**config.mk**
```make
export PLATFORM = ihp-sg13g2
export DESIGN_NAME = adder_share_arbiter
export DESIGN_NICKNAME = d
export VERILOG_FILES = /design/src/rtl/adder_share_arbiter_pkg.sv /design/src/rtl/adder_share_arbiter_rr_arbiter.sv /design/src/rtl/bitwithoutmuxcarrylook1.sv /design/src/rtl/adder_share_arbiter.sv
export SDC_FILE = /design/constraint.sdc
export NUM_CORES = 1
export LEC_CHECK = 0
export ABC_AREA = 1
export BUFFER_PORTS_ARGS = -buffer_cell sg13g2_buf_2
export CAP_MARGIN = 25
export CORE_UTILIZATION = 45
export DETAILED_ROUTE_END_ITERATION = 10
export MAX_ROUTING_LAYER = Metal4
export PLACE_DENSITY = 0.86
export SYNTH_ARGS = -nofsm -noshare
export SYNTH_HDL_FRONTEND = slang
export SYNTH_SLANG_ARGS = --single-unit
```
**constraint.sdc**
```tcl
create_clock -name clk -period 8.6 [get_ports clk]
set_input_delay 1.29 -clock clk [delete_from_list [all_inputs] [get_ports clk]]
set_output_delay 1.29 -clock clk [all_outputs]
set_load 0.005 [all_outputs]
```
**src/rtl/adder_share_arbiter_pkg.sv**
```systemverilog
// Shared constants, response record and helpers for the shared-adder arbiter.
package adder_share_arbiter_pkg;

  localparam int ADDER_W = 32;
  // Widest requester index supported (NREQ up to 8).
  localparam int MAX_IDW = 3;

  typedef enum logic {
    SLOT_EMPTY = 1'b0,
    SLOT_FULL  = 1'b1
  } slot_state_e;

  typedef struct packed {
    logic [ADDER_W-1:0] sum;
    logic               cout;
    logic               ovf;
    logic [MAX_IDW-1:0] id;
  } rsp_t;

  function automatic int clog2(input int n);
    int r;
    r = 0;
    for (int v = n - 1; v > 0; v = v >> 1) begin
      r = r + 1;
    end
    return r;
  endfunction

endpackage

```
**src/rtl/adder_share_arbiter_rr_arbiter.sv**
```systemverilog
// Combinational round-robin arbiter: first requester at or after ptr wins,
// wrapping modulo NREQ. Grant and index are zero when disabled or idle.
module rr_arbiter
  import adder_share_arbiter_pkg::*;
#(
  parameter int NREQ = 4,
  parameter int IDW  = clog2(NREQ)
) (
  input  logic [NREQ-1:0] req_i,
  input  logic [IDW-1:0]  ptr_i,
  input  logic            en_i,
  output logic [NREQ-1:0] gnt_o,
  output logic [IDW-1:0]  idx_o
);

  logic [2*NREQ-1:0] dbl;
  logic [NREQ-1:0]   rot;
  logic [IDW:0]      pos;
  logic              found;

  always_comb begin
    // Rotate so bit k of rot is requester (ptr+k) mod NREQ.
    dbl   = {req_i, req_i} >> ptr_i;
    rot   = dbl[NREQ-1:0];
    found = 1'b0;
    pos   = '0;
    idx_o = '0;
    gnt_o = '0;
    for (int k = 0; k < NREQ; k++) begin
      if (!found && rot[k]) begin
        found = 1'b1;
        pos   = {1'b0, ptr_i} + (IDW+1)'(k);
        if (pos >= (IDW+1)'(NREQ)) begin
          pos = pos - (IDW+1)'(NREQ);
        end
        idx_o = pos[IDW-1:0];
      end
    end
    if (en_i && found) begin
      gnt_o = NREQ'(1) << idx_o;
    end else begin
      idx_o = '0;
    end
  end

endmodule

```
**src/rtl/bitwithoutmuxcarrylook1.sv**
```systemverilog
// 32-bit carry-lookahead adder without carry-in: 4-bit lookahead groups,
// group generate/propagate chained between groups.
module bitwithoutmuxcarrylook1 (
  input  logic [31:0] a_i,
  input  logic [31:0] b_i,
  output logic [31:0] sum_o,
  output logic        cout_o
);

  logic [31:0] p;
  logic [31:0] g;
  logic [31:0] c;
  logic [8:0]  cg;
  logic [7:0]  gg;
  logic [7:0]  gp;

  assign p     = a_i ^ b_i;
  assign g     = a_i & b_i;
  assign cg[0] = 1'b0;

  for (genvar k = 0; k < 8; k++) begin : g_grp
    localparam int B = 4 * k;
    assign c[B]   = cg[k];
    assign c[B+1] = g[B] | (p[B] & cg[k]);
    assign c[B+2] = g[B+1] | (p[B+1] & g[B]) | (p[B+1] & p[B] & cg[k]);
    assign c[B+3] = g[B+2] | (p[B+2] & g[B+1]) | (p[B+2] & p[B+1] & g[B])
                  | (p[B+2] & p[B+1] & p[B] & cg[k]);
    assign gg[k]  = g[B+3] | (p[B+3] & g[B+2]) | (p[B+3] & p[B+2] & g[B+1])
                  | (p[B+3] & p[B+2] & p[B+1] & g[B]);
    assign gp[k]  = &p[B+3:B];
    assign cg[k+1] = gg[k] | (gp[k] & cg[k]);
  end

  assign sum_o  = p ^ c;
  assign cout_o = cg[8];

endmodule

```
**src/rtl/adder_share_arbiter.sv**
```systemverilog
// One shared 32-bit lookahead adder time-multiplexed across NREQ requesters
// with round-robin arbitration and a single registered response slot.
module adder_share_arbiter
  import adder_share_arbiter_pkg::*;
#(
  parameter int NREQ = 4,
  parameter int IDW  = 2
) (
  input  logic                    clk,
  input  logic                    rst,
  input  logic [NREQ-1:0]         req_valid,
  output logic [NREQ-1:0]         req_ready,
  input  logic [NREQ*ADDER_W-1:0] req_a,
  input  logic [NREQ*ADDER_W-1:0] req_b,
  output logic                    rsp_valid,
  input  logic                    rsp_ready,
  output logic [ADDER_W-1:0]      rsp_sum,
  output logic                    rsp_cout,
  output logic                    rsp_ovf,
  output logic [IDW-1:0]          rsp_id
);

  // Handshake: a transfer happens on a rising edge where valid && ready.
  // req_ready is a Mealy function of req_valid, so requesters must not
  // derive req_valid from req_ready and must hold operands until accepted.
  // The response slot may be refilled on the same edge it drains.

  slot_state_e         slot_q, slot_d;
  rsp_t                rsp_q, rsp_d;
  logic [IDW-1:0]      rr_ptr_q, rr_ptr_d;
  logic [NREQ-1:0]     gnt;
  logic [IDW-1:0]      gnt_idx;
  logic                can_issue;
  logic                issue;
  logic [ADDER_W-1:0]  a_sel;
  logic [ADDER_W-1:0]  b_sel;
  logic [ADDER_W-1:0]  sum;
  logic                cout;
  logic                ovf;

  rr_arbiter #(
    .NREQ (NREQ),
    .IDW  (IDW)
  ) u_arb (
    .req_i (req_valid),
    .ptr_i (rr_ptr_q),
    .en_i  (can_issue && !rst),
    .gnt_o (gnt),
    .idx_o (gnt_idx)
  );

  assign issue     = |gnt;
  assign req_ready = gnt;

  always_comb begin
    a_sel = '0;
    b_sel = '0;
    for (int i = 0; i < NREQ; i++) begin
      if (gnt[i]) begin
        a_sel = req_a[i*ADDER_W +: ADDER_W];
        b_sel = req_b[i*ADDER_W +: ADDER_W];
      end
    end
  end

  bitwithoutmuxcarrylook1 u_add (
    .a_i    (a_sel),
    .b_i    (b_sel),
    .sum_o  (sum),
    .cout_o (cout)
  );

  assign ovf = (a_sel[ADDER_W-1] == b_sel[ADDER_W-1]) &&
               (sum[ADDER_W-1] != a_sel[ADDER_W-1]);

  // Slot FSM: state register
  always_ff @(posedge clk or posedge rst) begin
    if (rst) begin
      slot_q <= SLOT_EMPTY;
    end else begin
      slot_q <= slot_d;
    end
  end

  // Slot FSM: next state
  always_comb begin
    slot_d = slot_q;
    case (slot_q)
      SLOT_EMPTY: if (issue) slot_d = SLOT_FULL;
      SLOT_FULL:  if (!issue && rsp_ready) slot_d = SLOT_EMPTY;
      default:    slot_d = SLOT_EMPTY;
    endcase
  end

  // Slot FSM: outputs
  always_comb begin
    rsp_valid = (slot_q == SLOT_FULL);
    can_issue = (slot_q == SLOT_EMPTY) || rsp_ready;
    rsp_sum   = rsp_q.sum;
    rsp_cout  = rsp_q.cout;
    rsp_ovf   = rsp_q.ovf;
    rsp_id    = IDW'(rsp_q.id);
  end

  // Fields only move on issue, so a drained or stalled slot keeps its value.
  always_comb begin
    rsp_d    = rsp_q;
    rr_ptr_d = rr_ptr_q;
    if (issue) begin
      rsp_d.sum  = sum;
      rsp_d.cout = cout;
      rsp_d.ovf  = ovf;
      rsp_d.id   = MAX_IDW'(gnt_idx);
      rr_ptr_d   = (gnt_idx == IDW'(NREQ - 1)) ? '0 : gnt_idx + IDW'(1);
    end
  end

  always_ff @(posedge clk or posedge rst) begin
    if (rst) begin
      rsp_q    <= '0;
      rr_ptr_q <= '0;
    end else begin
      rsp_q    <= rsp_d;
      rr_ptr_q <= rr_ptr_d;
    end
  end

endmodule
```
==> results.json, run 1 <==
{
  "status": "completed",
  "fillCellCount": 900,
  "taps": 0,
  "cp_slowest_cell": "buf_1",
  "path_clk_slew_ns": 0.04,
  "die_x_um": 163,
  "cp.arrival_ns": 5.57,
  "rsz0062_at_grt": "false",
  "syn_area_um2": 7380,
  "route.vias.total": 5146,
  "tightest_slew_ns": 0.309,
  "ys_ff_latch": 39,
  "hold_viol": 0,
  "final_cell_mix": "buf_2, nand2_1, a22oi_1, nand2_2, nand3_1",
  "clock-skew-final_ns": 0.00607,
  "utilization_pct": 65.0,
  "drv_fanout": 0,
  "cts_setup_buffers": 0,
  "grt-ovfl-total": 0,
  "crit_top_cell": "nand2_2",
  "maxSlewViolCount": 0,
  "drtIter0Drc": 211,
  "power-per-cell-area_nw_per_um2": 128,
  "synth_top_area_cell": "dfrbpq_1",
  "grt_pass1_wl_um": 33200,
  "syn_inst": 632,
  "syn_nets": 895,
  "final_layout_size_suffix_gt1_share_pct": 40.5,
  "tritoncts": "built",
  "path_class": "primary input to register",
  "firstDrtPassIters": 4,
  "cts_hold_buf": 0,
  "die-area_um2": 26600,
  "vias_per_cell": 5.35,
  "tritoncts.num_buffers": 9,
  "io_buffers": 303,
  "drc": 0,
  "synth_top_area_share_pct": 25.9,
  "fin_crit_sh_pct": 63.6,
  "clock_latency_ns": 0.22,
  "finalCriticalPeriod_ns": 5.47,
  "synth_area_leaders": "dfrbpq_1, nand2_1, a22oi_1",
  "syn-mean-instance-area_um2": 11.7,
  "ctsLongestPathBuffers": 2,
  "ys_types": 26,
  "end_kind": "register",
  "cts_sinks": 39,
  "vdd_ir_drop_max_mv": 8.90,
  "routed_wl_um": 22500,
  "grt_max_degree": 9,
  "htree_num_levels": 3,
  "ys_seq_area_share_pct": 25.9,
  "num_antenna_cells": 0,
  "hold_class": "register to register",
  "dp_hpwl_um": 19800,
  "ios": 304,
  "max_freq_mhz": 183,
  "cp-start-kind": "primary input",
  "routabilityCongestion": 0.751,
  "initial_core_util_pct": 46.3,
  "rows": 33,
  "grt_antenna_before_repair": 0,
  "critical_path_buf_inv_count": 5,
  "mostFrequentLayoutCell": "buf_2",
  "grt_use_total_pct": 15.0,
  "slew_headroom_pct": 87.7,
  "critPathMaxStageDelay_ns": 0.17,
  "cts-root-buf": "buf_4",
  "synth_flop_cell": "dfrbpq_1",
  "die_h_um": 163,
  "setup_viol": 0,
  "cp.required_ns": 8.70,
  "cap_viol_max_count": 0,
  "total_leakage_power_nw": 412,
  "synth_warnings": 1,
  "grt_pass1_vias": 5294,
  "fin_nets": 1226,
  "tns_ns": 0,
  "post_cts_resize_count": 0,
  "coreArea_um2": 15900,
  "worstPathMaxFanout": 6,
  "critPathTopFamily": "simple AND/OR/NAND/NOR gates",
  "syn2layout_area_growth_pct": 40.3,
  "drt-wirelength-per-cell_um": 23.4,
  "antenna_left": 0
}
[per-layer routing]
layer / wire (µm) / share of wire (%) / GRT usage, %
Metal2: 12200 / 54 / 27.1
Metal4: 854 / 3.8 / 0.155
Metal3: 9500 / 42 / 17.1
Metal5: 0 / 0 / -
[worst reg2reg max path, delay by kind of cell (launching register included)]
family | cells | stage delay, ns
and+or+nand+nor | 64 | 4.09
DFF | 1 | 0.24
buffers and inverters | 1 | 0.21
AOI/OAI and AO/OA | 1 | 0.17
[flip-flops by register name (all words and copies together), names as in the netlist]
signal,cells
rsp_sum,32
rr_ptr_q,2
rsp_id,2
rsp_cout,1
rsp_valid,1
rsp_ovf,1
[cell families (layout without fill, tap and decap cells)]
family / after synthesis / after routing / share of synthesized area (%)
AO/OA/AOI/OAI: 111 / 111 / 16.2
XOR/XNOR: 49 / 49 / 9.65
buffers and inverters: 66 / 396 / 6.45
flip-flops: 39 / 39 / 25.9
AND/OR/NAND/NOR: 367 / 367 / 41.8
[area by class of cell]
| class | count | area, µm² | share of cell area, % |
|---|---|---|---|
| flip-flops and latches | 39 | 1910 | 18.5 |
| clock inverters | 1 | 5.44 | 0.0526 |
| multi-input cells | 527 | 4990 | 48.2 |
| repair buffers | 351 | 3100 | 29.9 |
| inverters | 35 | 218 | 2.10 |
| clock buffers | 9 | 131 | 1.26 |
[where the power goes]
part	internal [mW]	switching (mW)
sequential	0.385	0.0312
combinational	0.360	0.471
clock	0.0387	0.0397
total	0.784	0.541
[path summary, 6_finish.rpt]
kind                                          from                       to  slack (ns)  depth (start not counted)
setup / recovery                      req_valid[2]      rsp_ovf$_DFFE_PP0P_        3.13                         68
hold / removal             rsp_sum[12]$_DFFE_PP0P_  rsp_sum[12]$_DFFE_PP0P_        0.29                          2
setup reg to reg           rr_ptr_q[0]$_DFFE_PP0P_      rsp_ovf$_DFFE_PP0P_        3.79                         66
hold reg to reg            rsp_sum[12]$_DFFE_PP0P_  rsp_sum[12]$_DFFE_PP0P_        0.29                          2
max in group asynchronous                      rst  rsp_sum[10]$_DFFE_PP0P_        6.69                          4
min in group asynchronous                      rst  rr_ptr_q[1]$_DFFE_PP0P_        1.35                          2
[through the flow]
stage                     area, µm²  cells  hold WS [ns]  power (mW)  setup WS, ns
after floorplan                7380    632         0.276        1.01          3.60
after global placement        10200    952         0.280        1.23          3.04
after detailed placement      10200    952         0.283        1.25          2.91
after CTS                     10400    962         0.295        1.33          3.13
after global routing          10400    962         0.316        1.45          2.61
final                         10400    962         0.291        1.33          3.13
[synthesized netlist by cell type (2+ instances only)]
master	instances
inv_1	28
xor2_1	27
o21ai_1	8
and2_1	3
nor2_2	10
buf_1	27
nand2_1	200
dfrbpq_1	39
nor3_1	5
nor2b_2	4
nand2b_1	12
nand3_1	49
a21oi_1	9
inv_2	5
xnor2_1	22
nor2_1	10
a221oi_1	4
nor2b_1	17
buf_4	2
a22oi_1	88
nand2_2	57
a21o_1	2
(Power assumes the default switching activity.)
==> inputs of run 2 (changes only) <==
--- a/config.mk
+++ b/config.mk
@@ -8,10 +8,10 @@
 export ABC_AREA = 1
 export BUFFER_PORTS_ARGS = -buffer_cell sg13g2_buf_2
 export CAP_MARGIN = 25
-export CORE_UTILIZATION = 45
+export CORE_UTILIZATION = 41
 export DETAILED_ROUTE_END_ITERATION = 10
 export MAX_ROUTING_LAYER = Metal4
-export PLACE_DENSITY = 0.86
+export PLACE_DENSITY = 0.83
 export SYNTH_ARGS = -nofsm -noshare
 export SYNTH_HDL_FRONTEND = slang
 export SYNTH_SLANG_ARGS = --single-unit
==> constraint.sdc (replaced) <==
create_clock -name clk -period 4.5 [get_ports clk]
set_input_delay 0.675 -clock clk [delete_from_list [all_inputs] [get_ports clk]]
set_output_delay 0.675 -clock clk [all_outputs]
set_load 0.005 [all_outputs]
==> run 2 against run 1 <==
  * The run now ends with setup timing unresolved
  * Final area is 8.6% higher
  * Worst hold slack better by 0.0018 ns
  * Sequential power is 93% higher
  * Combinational power is 120% higher
  * Clock skew is 0.0010 ns higher
  * Final cell count is 9.8% higher
  * Die area is 7.6% higher
  * Critical path type unchanged
  * Critical endpoint unchanged
==> results.json, run 2 (synthesis gave the netlist of run 1 again) <==
{
  "htree_num_levels": 3,
  "io_buffers": 303,
  "path_class": "primary input to register",
  "mostFrequentLayoutCell": "buf_2",
  "cp_slowest_cell": "o21ai_1",
  "tritoncts": "built",
  "path_clk_slew_ns": 0.04,
  "maxSlewViolCount": 0,
  "drtIter0Drc": 237,
  "tns_ns": -0.151,
  "seqCellArea_um2": 1910,
  "status": "finished with violations",
  "fin_nets": 1320,
  "ctsLongestPathBuffers": 2,
  "setup_slack_ns": -0.0694,
  "cp.arrival_ns": 4.68,
  "p_sw_mw": 1.11,
  "grt-ovfl-total": 0,
  "initial_core_util_pct": 41.8,
  "routabilityCongestion": 0.753,
  "p_clk_share_pct": 5.4,
  "taps": 0,
  "rows": 35,
  "final_cell_mix": "buf_2, nand2_1, buf_1, a22oi_1, nand2_2",
  "route.vias.total": 5432,
  "cp.required_ns": 4.61,
  "grt_pass1_vias": 5567,
  "largest_register_ffs": 32,
  "critPathMaxStageDelay_ns": 0.16,
  "combPwrFrac_pct": 65.6,
  "rsz0062_at_grt": "true",
  "cts_sinks": 39,
  "top_layer_used": "Metal4",
  "die-area_um2": 28600,
  "hold_class": "register to register",
  "tightest_slew_ns": 0.303,
  "multiInputGateArea_um2": 5050,
  "grt_pass1_wl_um": 34200,
  "slew_headroom_pct": 87.9,
  "grt_antenna_before_repair": 0,
  "vdd_ir_drop_max_mv": 9.08,
  "worstPathMaxFanout": 6,
  "fin_crit_sh_pct": 102,
  "fillCellCount": 1002,
  "violations": "setup timing",
  "crit_top_cell": "nand2_2",
  "clock_latency_ns": 0.22,
  "grt_use_total_pct": 14.3,
  "metal2_length_um": 12800,
  "num_antenna_cells": 0,
  "tritoncts.num_buffers": 9,
  "clock-skew-final_ns": 0.00709,
  "wl_metal3_um": 9460,
  "internal_power_mw": 1.66,
  "pre_cts_ws_ns": -0.251,
  "grt_max_degree": 9,
  "hold_viol": 0,
  "power-per-cell-area_nw_per_um2": 246,
  "cp-start-kind": "primary input",
  "switching_share_pct": 40.1,
  "drc": 0,
  "utilization_pct": 63.7,
  "max_freq_mhz": 219,
  "vias_per_cell": 5.14,
  "drt-wirelength-per-cell_um": 21.9,
  "cap_viol_max_count": 0,
  "firstDrtPassIters": 4,
  "total_power_mw": 2.77,
  "setup_viol": 3,
  "drv_fanout": 0,
  "syn2layout_area_growth_pct": 52.4,
  "share_seq_of_total_power_pct": 29.0,
  "die_x_um": 169,
  "route.metal4.wl_um": 845,
  "finalCriticalPeriod_ns": 4.57,
  "cts-root-buf": "buf_4",
  "total_leakage_power_nw": 474,
  "routed_wl_um": 23100,
  "die_h_um": 169,
  "cts_hold_buf": 0,
  "coreArea_um2": 17700,
  "final_layout_size_suffix_gt1_share_pct": 40.1,
  "dp_hpwl_um": 20000,
  "holdWs_ns": 0.293,
  "antenna_left": 0,
  "end_kind": "register",
  "ios": 304
}
-- run 2: cell count changes in the layout (fill, tap and decap cells not counted), sizes merged --
cell  delta
buf     +94
-- run 2: final timing paths --
check                                   startpoint  cells past startpoint  slack, ns                       to
max in group asynchronous                      rst                      5       2.97  rsp_sum[14]$_DFFE_PP0P_
max reg2reg                rr_ptr_q[0]$_DFFE_PP0P_                     68       0.03      rsp_ovf$_DFFE_PP0P_
max                                   req_valid[3]                     68      -0.07      rsp_ovf$_DFFE_PP0P_
min reg2reg                rsp_sum[14]$_DFFE_PP0P_                      2       0.29  rsp_sum[14]$_DFFE_PP0P_
min in group asynchronous                      rst                      2       0.76  rr_ptr_q[1]$_DFFE_PP0P_
min                        rsp_sum[14]$_DFFE_PP0P_                      2       0.29  rsp_sum[14]$_DFFE_PP0P_
-- run 2: layout make-up --
class	instances	share of cell area [%]
Multi-Input combinational cell	527	45.0
Timing Repair Buffer	445	34.8
Sequential cell	39	17.0
Inverter	35	2.00
Clock buffer	9	1.16
Clock inverter	1	0.0484
-- run 2: layer usage --
layer	track usage, %	vias up
Metal3	15.9	130
Metal4	0.447	0
Metal5	-	-
Metal1	-	2987
Metal2	25.9	2315
-- run 2: timing repair --
item                       4_1_cts  5_1_grt
setup endpoints to repair        1        8
setup buffers                    5       14
pin swaps                        4       17
resized for setup                0       26
-- run 2: power by group through the flow --
stage	sequential, mW	clock (mW)	combinational [mW]
after global placement	0.801	0	1.72
final	0.804	0.150	1.82
after global routing	0.819	0.170	2.03
after floorplan	0.790	0	1.14
after CTS	0.803	0.155	1.77
after detailed placement	0.808	0	1.76
-- run 2: worst max-delay path: cells and delay by family --
family          cells  cell delay, ns
simple gates       64            3.68
buf+inv             3            0.20
compound gates      1            0.16
-- run 2: stage by stage --
step           instances  instance area (µm²)
6_report            1056                11200
5_1_grt             1056                11200
4_1_cts             1045                11000
3_5_place_dp        1030                10900
3_3_place_gp        1030                10900
2_1_floorplan        632                 7380
==> inputs of run 3 (changes only) <==
--- a/config.mk
+++ b/config.mk
@@ -8,10 +8,12 @@
 export ABC_AREA = 1
 export BUFFER_PORTS_ARGS = -buffer_cell sg13g2_buf_2
 export CAP_MARGIN = 25
-export CORE_UTILIZATION = 41
+export CELL_PAD_IN_SITES_DETAIL_PLACEMENT = 1
+export CELL_PAD_IN_SITES_GLOBAL_PLACEMENT = 1
+export CORE_UTILIZATION = 28
 export DETAILED_ROUTE_END_ITERATION = 10
 export MAX_ROUTING_LAYER = Metal4
-export PLACE_DENSITY = 0.83
+export PLACE_DENSITY = 0.82
 export SYNTH_ARGS = -nofsm -noshare
 export SYNTH_HDL_FRONTEND = slang
 export SYNTH_SLANG_ARGS = --single-unit
==> run 3 against run 2 <==
  * The flow still finishes with violations (setup timing)
  * Largest cell class is now buffers
  * Die area rose by 36%
  * Flip-flop and latch count stayed put
  * Global-route usage up 1.7 points
  * Clock skew down 0.0023 ns
  * Core utilization down 14 points
  * Wire length increased by 55%
  * Register-to-register slack worse by 0.81 ns
  * Power increased by 24%
  * Critical endpoint is now rsp_sum[2]$_DFFE_PP0P_
  * Sequential share of layout area down 1.9 points
==> results.json, run 3 (synthesis gave the netlist of run 1 again) <==
{
  "antenna_left": 0,
  "drtIter0Drc": 313,
  "utilization_pct": 49.2,
  "critPathMaxStageDelay_ns": 0.12,
  "multiInputGateArea_um2": 5110,
  "clock_latency_ns": 0.17,
  "grt_antenna_before_repair": 0,
  "dp_hpwl_um": 24200,
  "path_clk_slew_ns": 0.03,
  "setup_viol": 14,
  "critPathTopFamily": "buffers and inverters",
  "coreArea_um2": 25700,
  "violations": "setup timing",
  "tightest_slew_ns": 0.292,
  "metal2_length_um": 19500,
  "combPwrFrac_pct": 69.2,
  "io_buffers": 303,
  "setup_slack_ns": -0.943,
  "fin_crit_sh_pct": 121,
  "cp_slowest_cell": "buf_1",
  "share_seq_of_total_power_pct": 23.6,
  "ios": 304,
  "finalCriticalPeriod_ns": 5.44,
  "cts-root-buf": "buf_8",
  "path_class": "primary input to register",
  "cp.required_ns": 4.55,
  "drc": 0,
  "rsz0062_at_grt": "true",
  "cts_hold_buf": 0,
  "internal_power_mw": 1.95,
  "switching_share_pct": 43.5,
  "vias_per_cell": 5.42,
  "wl_metal3_um": 13900,
  "fin_nets": 1480,
  "taps": 0,
  "initial_core_util_pct": 28.7,
  "num_antenna_cells": 0,
  "worstPathMaxFanout": 5,
  "die_x_um": 197,
  "route.vias.total": 6592,
  "die-area_um2": 38900,
  "crit_top_cell": "buf_1",
  "cap_viol_max_count": 0,
  "routed_wl_um": 35800,
  "hold_class": "register to register",
  "maxSlewViolCount": 0,
  "p_sw_mw": 1.50,
  "routabilityCongestion": 0.743,
  "firstDrtPassIters": 5,
  "hold_viol": 0,
  "fillCellCount": 2118,
  "total_leakage_power_nw": 750,
  "grt_pass1_wl_um": 51500,
  "rows": 42,
  "route.metal4.wl_um": 2410,
  "cp.arrival_ns": 5.50,
  "seqCellArea_um2": 1910,
  "vdd_ir_drop_max_mv": 3.37,
  "cts_sinks": 39,
  "syn2layout_area_growth_pct": 71.3,
  "status": "finished with violations",
  "cp-start-kind": "primary input",
  "p_clk_share_pct": 7.2,
  "die_h_um": 197,
  "critical_path_buf_inv_count": 50,
  "power-per-cell-area_nw_per_um2": 273,
  "tritoncts.num_buffers": 9,
  "grt_pass1_vias": 7031,
  "ctsLongestPathBuffers": 2,
  "final_cell_mix": "buf_2, buf_1, nand2_1, a22oi_1, nand2_2",
  "grt-ovfl-total": 0,
  "grt_max_degree": 9,
  "drv_fanout": 0,
  "slew_headroom_pct": 88.3,
  "htree_num_levels": 3,
  "clock-skew-final_ns": 0.00476,
  "mostFrequentLayoutCell": "buf_2",
  "grt_use_total_pct": 16.0,
  "pre_cts_ws_ns": -0.422,
  "largest_register_ffs": 32,
  "drt-wirelength-per-cell_um": 29.5,
  "end_kind": "register",
  "final_layout_size_suffix_gt1_share_pct": 37.2,
  "max_freq_mhz": 184,
  "tritoncts": "built"
}
-- run 3: cell types whose count changed in the layout (fill, tap and decap cells not counted), moves of 2 or more --
cell / delta
buf_1: +146
buf_2: +10
nand2_1: -7
buf_4: -7
buf_8: +10
inv_1: -2
nand2_2: +7
a21oi_2: +2
a21oi_1: -2
-- run 3: final cells by class --
cell class | instances | share of cell area, %
clock inverter | 1 | 0.0431
sequential | 39 | 15.1
clock buffer | 9 | 1.68
timing repair buffer | 605 | 40.8
inverter | 35 | 1.89
multi-input combinational | 527 | 40.4
-- run 3: worst min-delay path: stages, from the launching register on --
cell	delay, ns
dfrbpq_1	0.17
nand2_1	0.04
o21ai_1	0.04
-- run 3: final timing paths --
kind / startpoint / endpoint / slack (ns) / cells past startpoint
min in group asynchronous: rst / rsp_valid$_DFF_PP0_ / 0.85 / 2
max in group asynchronous: rst / rsp_sum[8]$_DFFE_PP0P_ / 3.16 / 4
hold reg to reg: rsp_sum[12]$_DFFE_PP0P_ / rsp_sum[12]$_DFFE_PP0P_ / 0.29 / 2
setup reg to reg: rr_ptr_q[0]$_DFFE_PP0P_ / rsp_sum[2]$_DFFE_PP0P_ / -0.78 / 63
setup / recovery: req_valid[1] / rsp_sum[2]$_DFFE_PP0P_ / -0.94 / 64
hold / removal: rsp_sum[12]$_DFFE_PP0P_ / rsp_sum[12]$_DFFE_PP0P_ / 0.29 / 2
-- run 3: power groups by stage --
stage               registers [mW]  clock network (mW)  logic (mW)
detailed placement           0.809                   0        1.84
global placement             0.803                   0        1.77
CTS                          0.808               0.247        2.04
global route                 0.826               0.265        2.63
floorplan                    0.790                   0        1.14
finish                       0.812               0.249        2.39
-- run 3: layer usage --
metal	global-route usage, %	part of all wire (%)	vias to the layer above
Metal1	-	-	3314
Metal2	30.4	54	3052
Metal3	16.4	39	226
Metal4	1.08	6.7	0
Metal5	-	0	-
-- run 3: timing repair --
action,in CTS,in global routing
endpoints found under the hold margin,0,0
cloned,0,0
gates resized for setup,21,40
pin swaps,19,30
endpoints found under the setup margin,6,17
setup buffers,196,89
-- run 3: stage by stage --
step                power, mW  instances  area [µm²]  setup TNS [ns]  hold WS [ns]
floorplan                1.93        632        7380               0         0.276
global placement         2.58       1037       10900          -0.703         0.279
detailed placement       2.65       1037       10900           -2.14         0.283
CTS                      3.09       1242       12700           -1.61         0.292
global route             3.72       1216       12600          -13.49         0.308
finish                   3.45       1216       12600           -7.93         0.288
